File: config.mk
export PLATFORM = asap7
export DESIGN_NAME = spi_cmd_master
export DESIGN_NICKNAME = d
export VERILOG_FILES = /design/src/rtl/spi_cmd_pkg.sv /design/src/rtl/sync_2ff.sv /design/src/rtl/spi_cmd_master.sv
export SDC_FILE = /design/constraint.sdc
export NUM_CORES = 1
export LEC_CHECK = 0
export BUFFER_PORTS_ARGS = -buffer_cell BUFx2_ASAP7_75t_R
export CAP_MARGIN = 20
export CORE_ASPECT_RATIO = 0.7
export CORE_MARGIN = 1
export CORE_UTILIZATION = 56
export CORNER = WC
export CTS_CLUSTER_SIZE = 12
export DETAILED_ROUTE_END_ITERATION = 16
export GPL_ROUTABILITY_DRIVEN = 0
export GPL_TIMING_DRIVEN = 0
export PLACE_DENSITY = 0.88
export SKIP_CTS_REPAIR_TIMING = 1
export SYNTH_ARGS = -nofsm -noshare
export SYNTH_HDL_FRONTEND = slang
export SYNTH_SLANG_ARGS = --single-unit
File: constraint.sdc
# times in ps, capacitances in fF
create_clock -name CLK -period 470 [get_ports CLK]
set_input_delay 94 -clock CLK [delete_from_list [all_inputs] [get_ports CLK]]
set_output_delay 94 -clock CLK [all_outputs]
set_load 10 [all_outputs]
File: src/rtl/spi_cmd_pkg.sv
// Shared definitions for the SPI command master: frame geometry, opcodes, FSM states.
package spi_cmd_pkg;
  localparam int OPC_W     = 8;
  localparam int PAYLOAD_W = 128;
  localparam int FRAME_LEN = OPC_W + PAYLOAD_W;

  localparam logic [OPC_W-1:0] OPC_EXCITE_DD  = 8'd1;
  localparam logic [OPC_W-1:0] OPC_EXCITE_XOR = 8'd2;
  localparam logic [OPC_W-1:0] OPC_READ_DD    = 8'd3;
  localparam logic [OPC_W-1:0] OPC_READ_XOR   = 8'd4;

  typedef enum logic [2:0] {IDLE, LEAD, LO, HI, TAIL, GAP} state_t;

  function automatic int max_of4(input int a, input int b, input int c, input int d);
    int m;
    m = a;
    if (b > m) m = b;
    if (c > m) m = c;
    if (d > m) m = d;
    return m;
  endfunction
endpackage

File: src/rtl/sync_2ff.sv
// Generic 1-bit two-flop synchronizer, async active-low reset to 0.
module sync_2ff (
  input  logic clk,
  input  logic rst_n,
  input  logic d,
  output logic q
);
  logic meta;

  always_ff @(posedge clk or negedge rst_n) begin
    if (!rst_n) begin
      meta <= 1'b0;
      q    <= 1'b0;
    end else begin
      meta <= d;
      q    <= meta;
    end
  end
endmodule

File: src/rtl/spi_cmd_master.sv
// SPI mode-0 master sending fixed-length opcode+payload frames MSB first,
// capturing MISO full-duplex into RX_DATA.
module spi_cmd_master #(
  parameter int FRAME_LEN = spi_cmd_pkg::FRAME_LEN,
  parameter int CLK_DIV   = 2,
  parameter int LEAD_CYC  = 4,
  parameter int TAIL_CYC  = 4,
  parameter int GAP_CYC   = 4
) (
  input  logic                 CLK,
  input  logic                 RESET,
  input  logic                 START,
  input  logic [FRAME_LEN-1:0] CMD,
  output logic                 BUSY,
  output logic                 DONE,
  output logic [FRAME_LEN-1:0] RX_DATA,
  output logic                 SCLK,
  output logic                 MOSI,
  output logic                 SSEL,
  input  logic                 MISO
);
  import spi_cmd_pkg::*;

  localparam int BCW  = $clog2(FRAME_LEN + 1);
  localparam int CMAX = max_of4(LEAD_CYC, CLK_DIV, TAIL_CYC, GAP_CYC);
  localparam int CW   = $clog2(CMAX + 1);

  state_t               state;
  logic [CW-1:0]        cnt;
  logic [BCW-1:0]       bitcnt;
  // MSB of the frame lives in MOSI itself, so the shifter holds only the rest.
  logic [FRAME_LEN-2:0] tx_sh;
  logic [FRAME_LEN-1:0] rx_sh;
  logic                 miso_s;

  sync_2ff u_miso_sync (
    .clk   (CLK),
    .rst_n (RESET),
    .d     (MISO),
    .q     (miso_s)
  );

  always_ff @(posedge CLK or negedge RESET) begin
    if (!RESET) begin
      state   <= IDLE;
      cnt     <= '0;
      bitcnt  <= '0;
      tx_sh   <= '0;
      rx_sh   <= '0;
      RX_DATA <= '0;
      SSEL    <= 1'b1;
      SCLK    <= 1'b0;
      MOSI    <= 1'b0;
      BUSY    <= 1'b0;
      DONE    <= 1'b0;
    end else begin
      DONE <= 1'b0;
      case (state)
        IDLE: if (START) begin
          state  <= LEAD;
          cnt    <= CW'(LEAD_CYC - 1);
          bitcnt <= '0;
          tx_sh  <= CMD[FRAME_LEN-2:0];
          rx_sh  <= '0;
          SSEL   <= 1'b0;
          SCLK   <= 1'b0;
          MOSI   <= CMD[FRAME_LEN-1];
          BUSY   <= 1'b1;
        end
        LEAD: if (cnt == '0) begin
          state <= LO;
          cnt   <= CW'(CLK_DIV - 1);
        end else cnt <= cnt - CW'(1);
        LO: if (cnt == '0) begin
          state <= HI;
          cnt   <= CW'(CLK_DIV - 1);
          SCLK  <= 1'b1;
        end else cnt <= cnt - CW'(1);
        HI: if (cnt == '0) begin
          rx_sh <= {rx_sh[FRAME_LEN-2:0], miso_s};
          SCLK  <= 1'b0;
          if (bitcnt == BCW'(FRAME_LEN - 1)) begin
            state <= TAIL;
            cnt   <= CW'(TAIL_CYC - 1);
          end else begin
            state  <= LO;
            cnt    <= CW'(CLK_DIV - 1);
            bitcnt <= bitcnt + BCW'(1);
            MOSI   <= tx_sh[FRAME_LEN-2];
            tx_sh  <= {tx_sh[FRAME_LEN-3:0], 1'b0};
          end
        end else cnt <= cnt - CW'(1);
        TAIL: if (cnt == '0) begin
          state   <= GAP;
          cnt     <= CW'(GAP_CYC - 1);
          SSEL    <= 1'b1;
          MOSI    <= 1'b0;
          DONE    <= 1'b1;
          RX_DATA <= rx_sh;
        end else cnt <= cnt - CW'(1);
        GAP: if (cnt == '0) begin
          state <= IDLE;
          BUSY  <= 1'b0;
        end else cnt <= cnt - CW'(1);
        default: state <= IDLE;
      endcase
    end
  end
endmodule
==> results of run 1 <==
==> cell type report <==
| class | count | area [um2] |
|---|---|---|
| timing repair buffer | 312 | 25.5 |
| sequential | 428 | 162 |
| buffer | 158 | 17.8 |
| inverter | 157 | 6.91 |
| clock inverter | 3 | 0.889 |
| clock buffer | 42 | 12.7 |
| multi-input combinational | 1170 | 116 |
| tap | 178 | 5.19 |
| fill | 2420 | 163 |
| tie | 428 | 18.7 |
==> cells in the mapped netlist <==
library cell | count | share of area
AOI21x1 | 137 | 0.053
OR2x2 | 136 | 0.040
AND5x1 | 1 | 0.00039
AND2x2 | 2 | 0.00058
OA211x2 | 6 | 0.0023
OAI22x1 | 2 | 0.00097
OAI21x1 | 142 | 0.055
AO21x1 | 14 | 0.0041
NAND3x1 | 2 | 0.0011
AND4x2 | 1 | 0.00039
NOR2x1 | 7 | 0.0020
BUFx4f | 5 | 0.0019
OA21x2 | 142 | 0.048
AOI221x1 | 1 | 0.00068
OR3x1 | 143 | 0.042
AO32x1 | 2 | 0.00078
NAND2x1 | 281 | 0.082
OR4x1 | 1 | 0.00034
NOR3x1 | 1 | 0.00054
AOI22x1 | 1 | 0.00049
INVx1 | 155 | 0.023
BUFx3 | 35 | 0.010
AO22x1 | 1 | 0.00044
AND4x1 | 136 | 0.046
AND3x1 | 8 | 0.0023
TIEHIx1 | 1 | 0.00015
OR5x1 | 1 | 0.00039
AO221x1 | 1 | 0.00049
DFFASRHQNx1 | 428 | 0.54
INVx2 | 2 | 0.00039
BUFx6f | 5 | 0.0024
BUFx12f | 10 | 0.0088
OA22x2 | 1 | 0.00049
BUFx2 | 103 | 0.025
==> tightest hold or removal path: stages <==
cell and delay, ps:
BUFx2 20, BUFx8 33, BUFx24 38
==> cell usage in the layout (no fill, tap or decap), types with 2 or more instances in the layout <==
| cell | instances |
|---|---|
| INVx1 | 155 |
| AOI21x1 | 137 |
| NOR2x1 | 7 |
| OA211x2 | 6 |
| NAND2x1 | 281 |
| OAI21x1 | 142 |
| AO21x1 | 14 |
| AND3x1 | 8 |
| BUFx4f | 5 |
| TIEHIx1 | 428 |
| OAI22x1 | 2 |
| OA21x2 | 142 |
| BUFx6f | 39 |
| BUFx2 | 353 |
| OR3x1 | 142 |
| INVx3 | 2 |
| BUFx16f | 38 |
| BUFx3 | 51 |
| BUFx24 | 6 |
| BUFx12f | 14 |
| AO32x1 | 2 |
| BUFx8 | 6 |
| OR2x2 | 136 |
| DFFASRHQNx1 | 428 |
| AND4x1 | 136 |
==> path summary, 6_finish.rpt <==
check | start | end
worst max-delay path | state[0] | rx_sh[89]
worst min-delay path | RESET | RX_DATA[105]
worst max register to register | state[0] | rx_sh[89]
worst min register to register | u_miso_sync.meta | u_miso_sync.q
max in group asynchronous | RESET | SSEL
min in group CLK | MISO | u_miso_sync.meta
==> routing by layer <==
layer,global-route usage,up-vias,wire (um),part of all wire
M1,-,7466,-,-
M2,0.286,11500,2090,0.34
M3,0.233,1626,3040,0.49
M4,0.0350,237,823,0.13
M5,0.0237,0,195,0.032
M6,0,0,0,0
M7,0,-,0,0
==> power by group <==
part	internal, mW	switching (mW)	total [mW]	leakage, nW
logic	0.0253	0.0485	0.0768	2980
registers	0.628	0.00137	0.631	1110
clock network	0.456	0.315	0.772	289
==> flip-flops by register name, indices dropped and copies added (netlist names) <==
name              count
state                 3
RX_DATA             136
SCLK                  1
rx_sh               136
BUSY                  1
bitcnt                8
DONE                  1
u_miso_sync.meta      1
MOSI                  1
SSEL                  1
cnt                   3
u_miso_sync.q         1
tx_sh               135
==> cells by family (layout without fill, tap and decap cells) <==
group	Yosys count	count (layout)	share of synthesized area
other cells	1	428	0.000146
flops	428	428	0.542
compound gates	450	450	0.168
buf+inv	315	672	0.0715
simple gates	720	720	0.218
==> metrics by stage <==
stage	setup TNS [ps]	hold slack (ps)	power, mW
2_1_floorplan	0	51.2	0.674
3_3_place_gp	-408431	69.6	0.724
3_5_place_dp	-4113	69.0	0.717
4_1_cts	-6666	-43.7	1.48
5_1_grt	-39.5	6.40	1.52
6_report	0	13.6	1.48
==> flow_summary.yaml, run 1 <==
floorplanning:
  dieArea_um2: 632
  design.core.area_um2: 529
  boundaryPins: 281
  die_h_um: 21.3
  initial_core_util: 0.566
  die_x_um: 29.6
  rows: 71
placement:
  placed_cell_area_um2: 347
  placed_cells: 2806
  pre_cts_slack_ps: -46.0
  portBuffers: 280
  dp_hpwl_um: 4500
sta:
  fin_ws_ps: 5.68
  setup_viol: 0
  relSlewSlack: 0.523
  rsz0062_at_grt: "true"
  fmax_ghz: 2.15
  tightest_slew_ps: 153
  fin_skew_ps: 16.0
  fin_crit_sh: 0.988
  fin_crit_ps: 464
  drv_slew: 0
  hold_viol: 0
drt:
  vias: 20900
  drtIter0Drc: 606
  drt-pass1-iter-count: 4
  wire_per_inst_um: 2.14
  finalWirelength_um: 6140
  drc: 0
  drt-vias-per-instance: 7.26
  drtAntennaViolNets: 0
setup_path:
  crit_slowest_cell: "DFFASRHQNx1"
  endpoint_kind: "flop"
  arrival_ps: 555
  slowest_delay_ps: 114
  path_cells: "BUFx3 > OR3x2 > BUFx6f > OA21x2 > BUFx12f > BUFx6f > OAI21x1"
  reg2reg_depth: 7
  critical_path.top_delay_family: "buffers and inverters"
  critical_path.max_fanout: 10
  critPathKind: "flop to flop"
  r2r_slack_ps: 6
  path_depth: 7
  critPathRequiredTime_ps: 561
  cp-start-kind: "flop"
  cp_common_cell: "BUFx6f"
  crit_buf_inv: 4
min_path:
  hold_class: "input pin to async pin"
synth:
  synth_cell_types: 34
  synth_seq_cells: 428
  syn_area_per_cell_um2: 0.156
  synth_warnings: 1
  synth_area_um2: 299
  netlist_instances: 1914
  seq_area_frac_synth: 0.542
run:
  maxCapViolations: 0
power:
  p_per_area_nw_per_um2: 4050
  leakagePower_nw: 4380
  peakVddDrop_mv: 2.45
cts:
  htree_levels: 2
  cts_buffer_depth: 3
  cts_sinks: 428
  cts_tree: "done"
  cts_root_buffer: "BUFx8"
  clk_transition_reported_paths_ps: 17
  clk_latency_ps: 138
  numCtsBuffers: 41
run_status:
  status: "finished, final reports clean"
layout:
  area_growth_pct: 22.2
  stdcell_count: 2876
  diodes: 0
  fin_area_um2: 366
  drive_gt1_frac: 0.299
  finalNetCount: 2836
  post-route-util: 0.691
global_route:
  grt_pass1_wl_um: 9770
  grt-ovfl-total: 0
  grt_pass1_vias: 19100
  track_usage: 0.117
  grt_max_degree: 74
No activity file was read; power rests on OpenSTA's default activity.
==> run 2: changes to the inputs <==
Clock period 470 ps to 563 ps, I/O delays scaled along.
==> flow_summary.yaml, run 2 (synthesis results as in run 1) <==
sta:
  fin_crit_ps: 531
  tightest_slew_ps: 152
  hold_viol: 0
  fin_ws_ps: 32.4
  holdWs_ps: 28.7
  relSlewSlack: 0.525
  setup_viol: 0
  fin_crit_sh: 0.942
  fin_skew_ps: 16.1
  rsz0062_at_grt: "false"
  fmax_ghz: 1.88
  drv_slew: 0
power:
  leakagePower_nw: 4160
  peakVddDrop_mv: 2.05
  p_per_area_nw_per_um2: 3430
layout:
  drive_gt1_frac: 0.293
  final_cell_mix: "DFFASRHQNx1 (428), TIEHIx1 (428), BUFx2 (387), NAND2x1 (281), INVx1 (155)"
  seq_area_um2: 162
  diodes: 0
  area_growth_pct: 20.5
  stdcell_count: 2856
  fillers: 2447
  reg.largest.list: "RX_DATA (136), rx_sh (136), tx_sh (135)"
  multi_input_area_um2: 116
  finalNetCount: 2816
setup_path:
  cp-start-kind: "flop"
  worstReg2RegStart: "cnt[0]"
  critical_path.max_fanout: 10
  r2r_slack_ps: 32
  endpoint_kind: "flop"
  critPathRequiredTime_ps: 657
  critPathLaunch: "cnt[0]"
  critPathKind: "flop to flop"
  arrival_ps: 625
min_path:
  hold_class: "input pin to async pin"
cts:
  cts_root_buffer: "BUFx8"
  numCtsBuffers: 41
  htree_levels: 2
  clk_latency_ps: 139
  cts_tree: "done"
  cts_sinks: 428
  cts_buffer_depth: 3
  clk_transition_reported_paths_ps: 18
drt:
  vias: 20700
  finalWirelength_um: 6100
  drtAntennaViolNets: 0
  drt-vias-per-instance: 7.25
  drt-pass1-iter-count: 4
  drtIter0Drc: 598
  drc: 0
  wire_per_inst_um: 2.14
floorplanning:
  boundaryPins: 281
  design.core.area_um2: 529
  initial_core_util: 0.566
  dieArea_um2: 632
  die_h_um: 21.3
  rows: 71
  die_x_um: 29.6
global_route:
  grt_max_degree: 74
  grt_pass1_vias: 19100
  grt_pass1_wl_um: 9770
  track_usage: 0.117
  grt-ovfl-total: 0
run_status:
  status: "finished, final reports clean"
run:
  maxCapViolations: 0
placement:
  dp_hpwl_um: 4500
  portBuffers: 280
  placed_cells: 2806
  pre_cts_slack_ps: 47.0
-- run 2: metal layers --
layer	up-vias	wire length [um]	global-route usage
M6	0	0	0
M2	11400	2090	0.286
M7	-	0	0
M3	1597	3000	0.233
M1	7427	-	-
M5	0	194	0.0237
M4	244	819	0.0350
-- run 2: path summary, 6_finish.rpt --
path / end / depth (start not counted)
hold reg to reg: u_miso_sync.q / 1
min in group CLK: u_miso_sync.meta / 3
max in group asynchronous: SSEL / 7
hold / removal: RX_DATA[102] / 3
setup / recovery: RX_DATA[32] / 7
setup reg to reg: RX_DATA[32] / 7
-- run 2: through the flow --
stage	util	TNS, ps	instance area, um2	power, mW
final	0.682	0	361	1.24
after global routing	0.682	0	361	1.27
after CTS	0.681	0	360	1.24
after detailed placement	0.655	0	347	0.599
after global placement	0.649	-373997	344	0.605
after floorplan	-	0	318	0.564
-- run 2: layout make-up --
type | instances | share of cell area
Tie cell | 428 | 0.0519
Timing Repair Buffer | 292 | 0.0661
Sequential cell | 428 | 0.450
Buffer | 158 | 0.0402
Multi-Input combinational cell | 1170 | 0.320
Clock buffer | 42 | 0.0353
Inverter | 157 | 0.0191
Clock inverter | 3 | 0.00247
Tap cell | 178 | 0.0144
-- run 2: critical path: stages, from the launching register on --
cell and delay (ps):
DFFASRHQNx1 120, NAND3x1 94, OR3x1 60, INVx2 22, BUFx2 60, BUFx3 63, NAND2x1 25, OA21x2 37
-- run 2: power by group --
group | internal [mW] | switching, mW
clock network | 0.381 | 0.263
logic | 0.0211 | 0.0404
registers | 0.525 | 0.00114
==> run 3: changes to the inputs <==
Settings changed: CELL_PAD_IN_SITES_DETAIL_PLACEMENT set to 0, CELL_PAD_IN_SITES_GLOBAL_PLACEMENT set to 1, CORE_UTILIZATION 56 to 52, PLACE_DENSITY 0.88 to 0.95.
Clock period 563 ps to 670 ps, I/O delays scaled along.
==> flow_summary.yaml, run 3 (synthesis results as in run 1) <==
sta:
  fin_setup_tns_ps: 0
  fin_crit_ps: 526
  hold_viol: 0
  holdWs_ps: 17.0
  rsz0062_at_grt: "false"
  tightest_slew_ps: 155
  relSlewSlack: 0.514
  fin_skew_ps: 14.7
  fmax_ghz: 1.90
  drv_slew: 0
  fin_crit_sh: 0.786
  fin_ws_ps: 144
  setup_viol: 0
setup_path:
  arrival_ps: 621
  critPathKind: "flop to flop"
  cp-start-kind: "flop"
  slowest_delay_ps: 115
  crit_slowest_cell: "DFFASRHQNx1"
  critPathRequiredTime_ps: 764
  endpoint_kind: "flop"
  path_cells: "NAND3x1 > OR3x1 > INVx2 > BUFx2 > BUFx3 > NAND2x1 > OA21x2"
  critical_path.max_fanout: 10
cts:
  cts_sinks: 428
  cts_buffer_depth: 3
  cts_root_buffer: "BUFx8"
  htree_levels: 2
  clk_transition_reported_paths_ps: 17
  clk_latency_ps: 138
  cts_tree: "done"
  numCtsBuffers: 41
power:
  p_sw_mw: 0.257
  p_int_mw: 0.770
  power_mw: 1.03
  p_per_area_nw_per_um2: 2870
  p_clk_frac: 0.519
  seq_power_share: 0.429
  comb_power_share: 0.052
  peakVddDrop_mv: 1.54
  power.share.switching: 0.249
  leakagePower_nw: 4140
layout:
  fin_area_um2: 360
  drive_gt1_frac: 0.292
  area_growth_pct: 20.2
  post-route-util: 0.629
  diodes: 0
  final_cell_mix: "DFFASRHQNx1 (428), TIEHIx1 (428), BUFx2 (383), NAND2x1 (281), INVx1 (155)"
  reg.largest.list: "RX_DATA (136), rx_sh (136), tx_sh (135)"
  finalNetCount: 2811
  stdcell_count: 2859
min_path:
  hold_class: "input pin to async pin"
global_route:
  grt_pass1_vias: 18600
  track_usage: 0.107
  grt_max_degree: 76
  grt-ovfl-total: 0
  grt_pass1_wl_um: 9570
placement:
  placed_cells: 2813
  pre_cts_slack_ps: 156
  portBuffers: 280
  placed_cell_area_um2: 346
  dp_hpwl_um: 4470
drt:
  finalWirelength_um: 6040
  wl_m3_um: 2890
  vias: 20500
  route.m4.wl_um: 719
  wl_m2_um: 2220
  drtAntennaViolNets: 0
  drt-pass1-iter-count: 4
  wire_per_inst_um: 2.11
  drtIter0Drc: 591
  drt-vias-per-instance: 7.16
  routed.top_layer: "M5"
  drc: 0
floorplanning:
  rows: 74
  die_x_um: 30.7
  die_h_um: 22.1
  design.core.area_um2: 572
  boundaryPins: 281
  initial_core_util: 0.523
  dieArea_um2: 677
run:
  maxCapViolations: 0
run_status:
  status: "finished, final reports clean"
==> run 3: cell types whose count changed in the layout (fill, tap and decap cells not counted), sizes merged <==
cell / change
BUF: -6
INV: +1
==> run 3: cell type report <==
| cell class | instances | area, um2 |
|---|---|---|
| tie cells | 428 | 18.7 |
| flip-flops and latches | 428 | 162 |
| repair buffers | 287 | 23.1 |
| clock buffers | 41 | 12.4 |
| clock inverters | 4 | 0.977 |
| inverters | 157 | 6.90 |
| multi-input cells | 1170 | 116 |
| well taps | 186 | 5.42 |
| plain buffers | 158 | 14.5 |
| fillers | 2785 | 212 |
==> run 3: final timing paths <==
path,start,endpoint,slack (ps),depth (start not counted)
min in group CLK,MISO,u_miso_sync.meta,31,2
worst max-delay path,cnt[1],RX_DATA[15],144,7
max in group asynchronous,RESET,SSEL,373,3
worst min-delay path,RESET,rx_sh[101],17,1
worst min register to register,u_miso_sync.meta,u_miso_sync.q,63,1
worst max register to register,cnt[1],RX_DATA[15],144,7
==> run 3: power groups by stage <==
| stage | clock network, mW | logic (mW) | registers [mW] |
|---|---|---|---|
| floorplan | 0 | 0.0229 | 0.451 |
| CTS | 0.540 | 0.0526 | 0.443 |
| detailed placement | 0 | 0.0526 | 0.451 |
| global route | 0.559 | 0.0570 | 0.443 |
| finish | 0.535 | 0.0533 | 0.443 |
| global placement | 0 | 0.0482 | 0.461 |
==> run 3: critical path: cells and delay by family (launching register included) <==
kind	cells	cell delay [ps]
AOI/OAI and AO/OA	1	36
buffers and inverters	3	147
DFF	1	115
and+or+nand+nor	3	183
==> run 3: per-layer routing <==
metal  track usage  up-vias
M1               -     7417
M2           0.268    11400
M7               0        -
M3           0.207     1385
M4          0.0309      238
M5          0.0245        0
M6               0        0
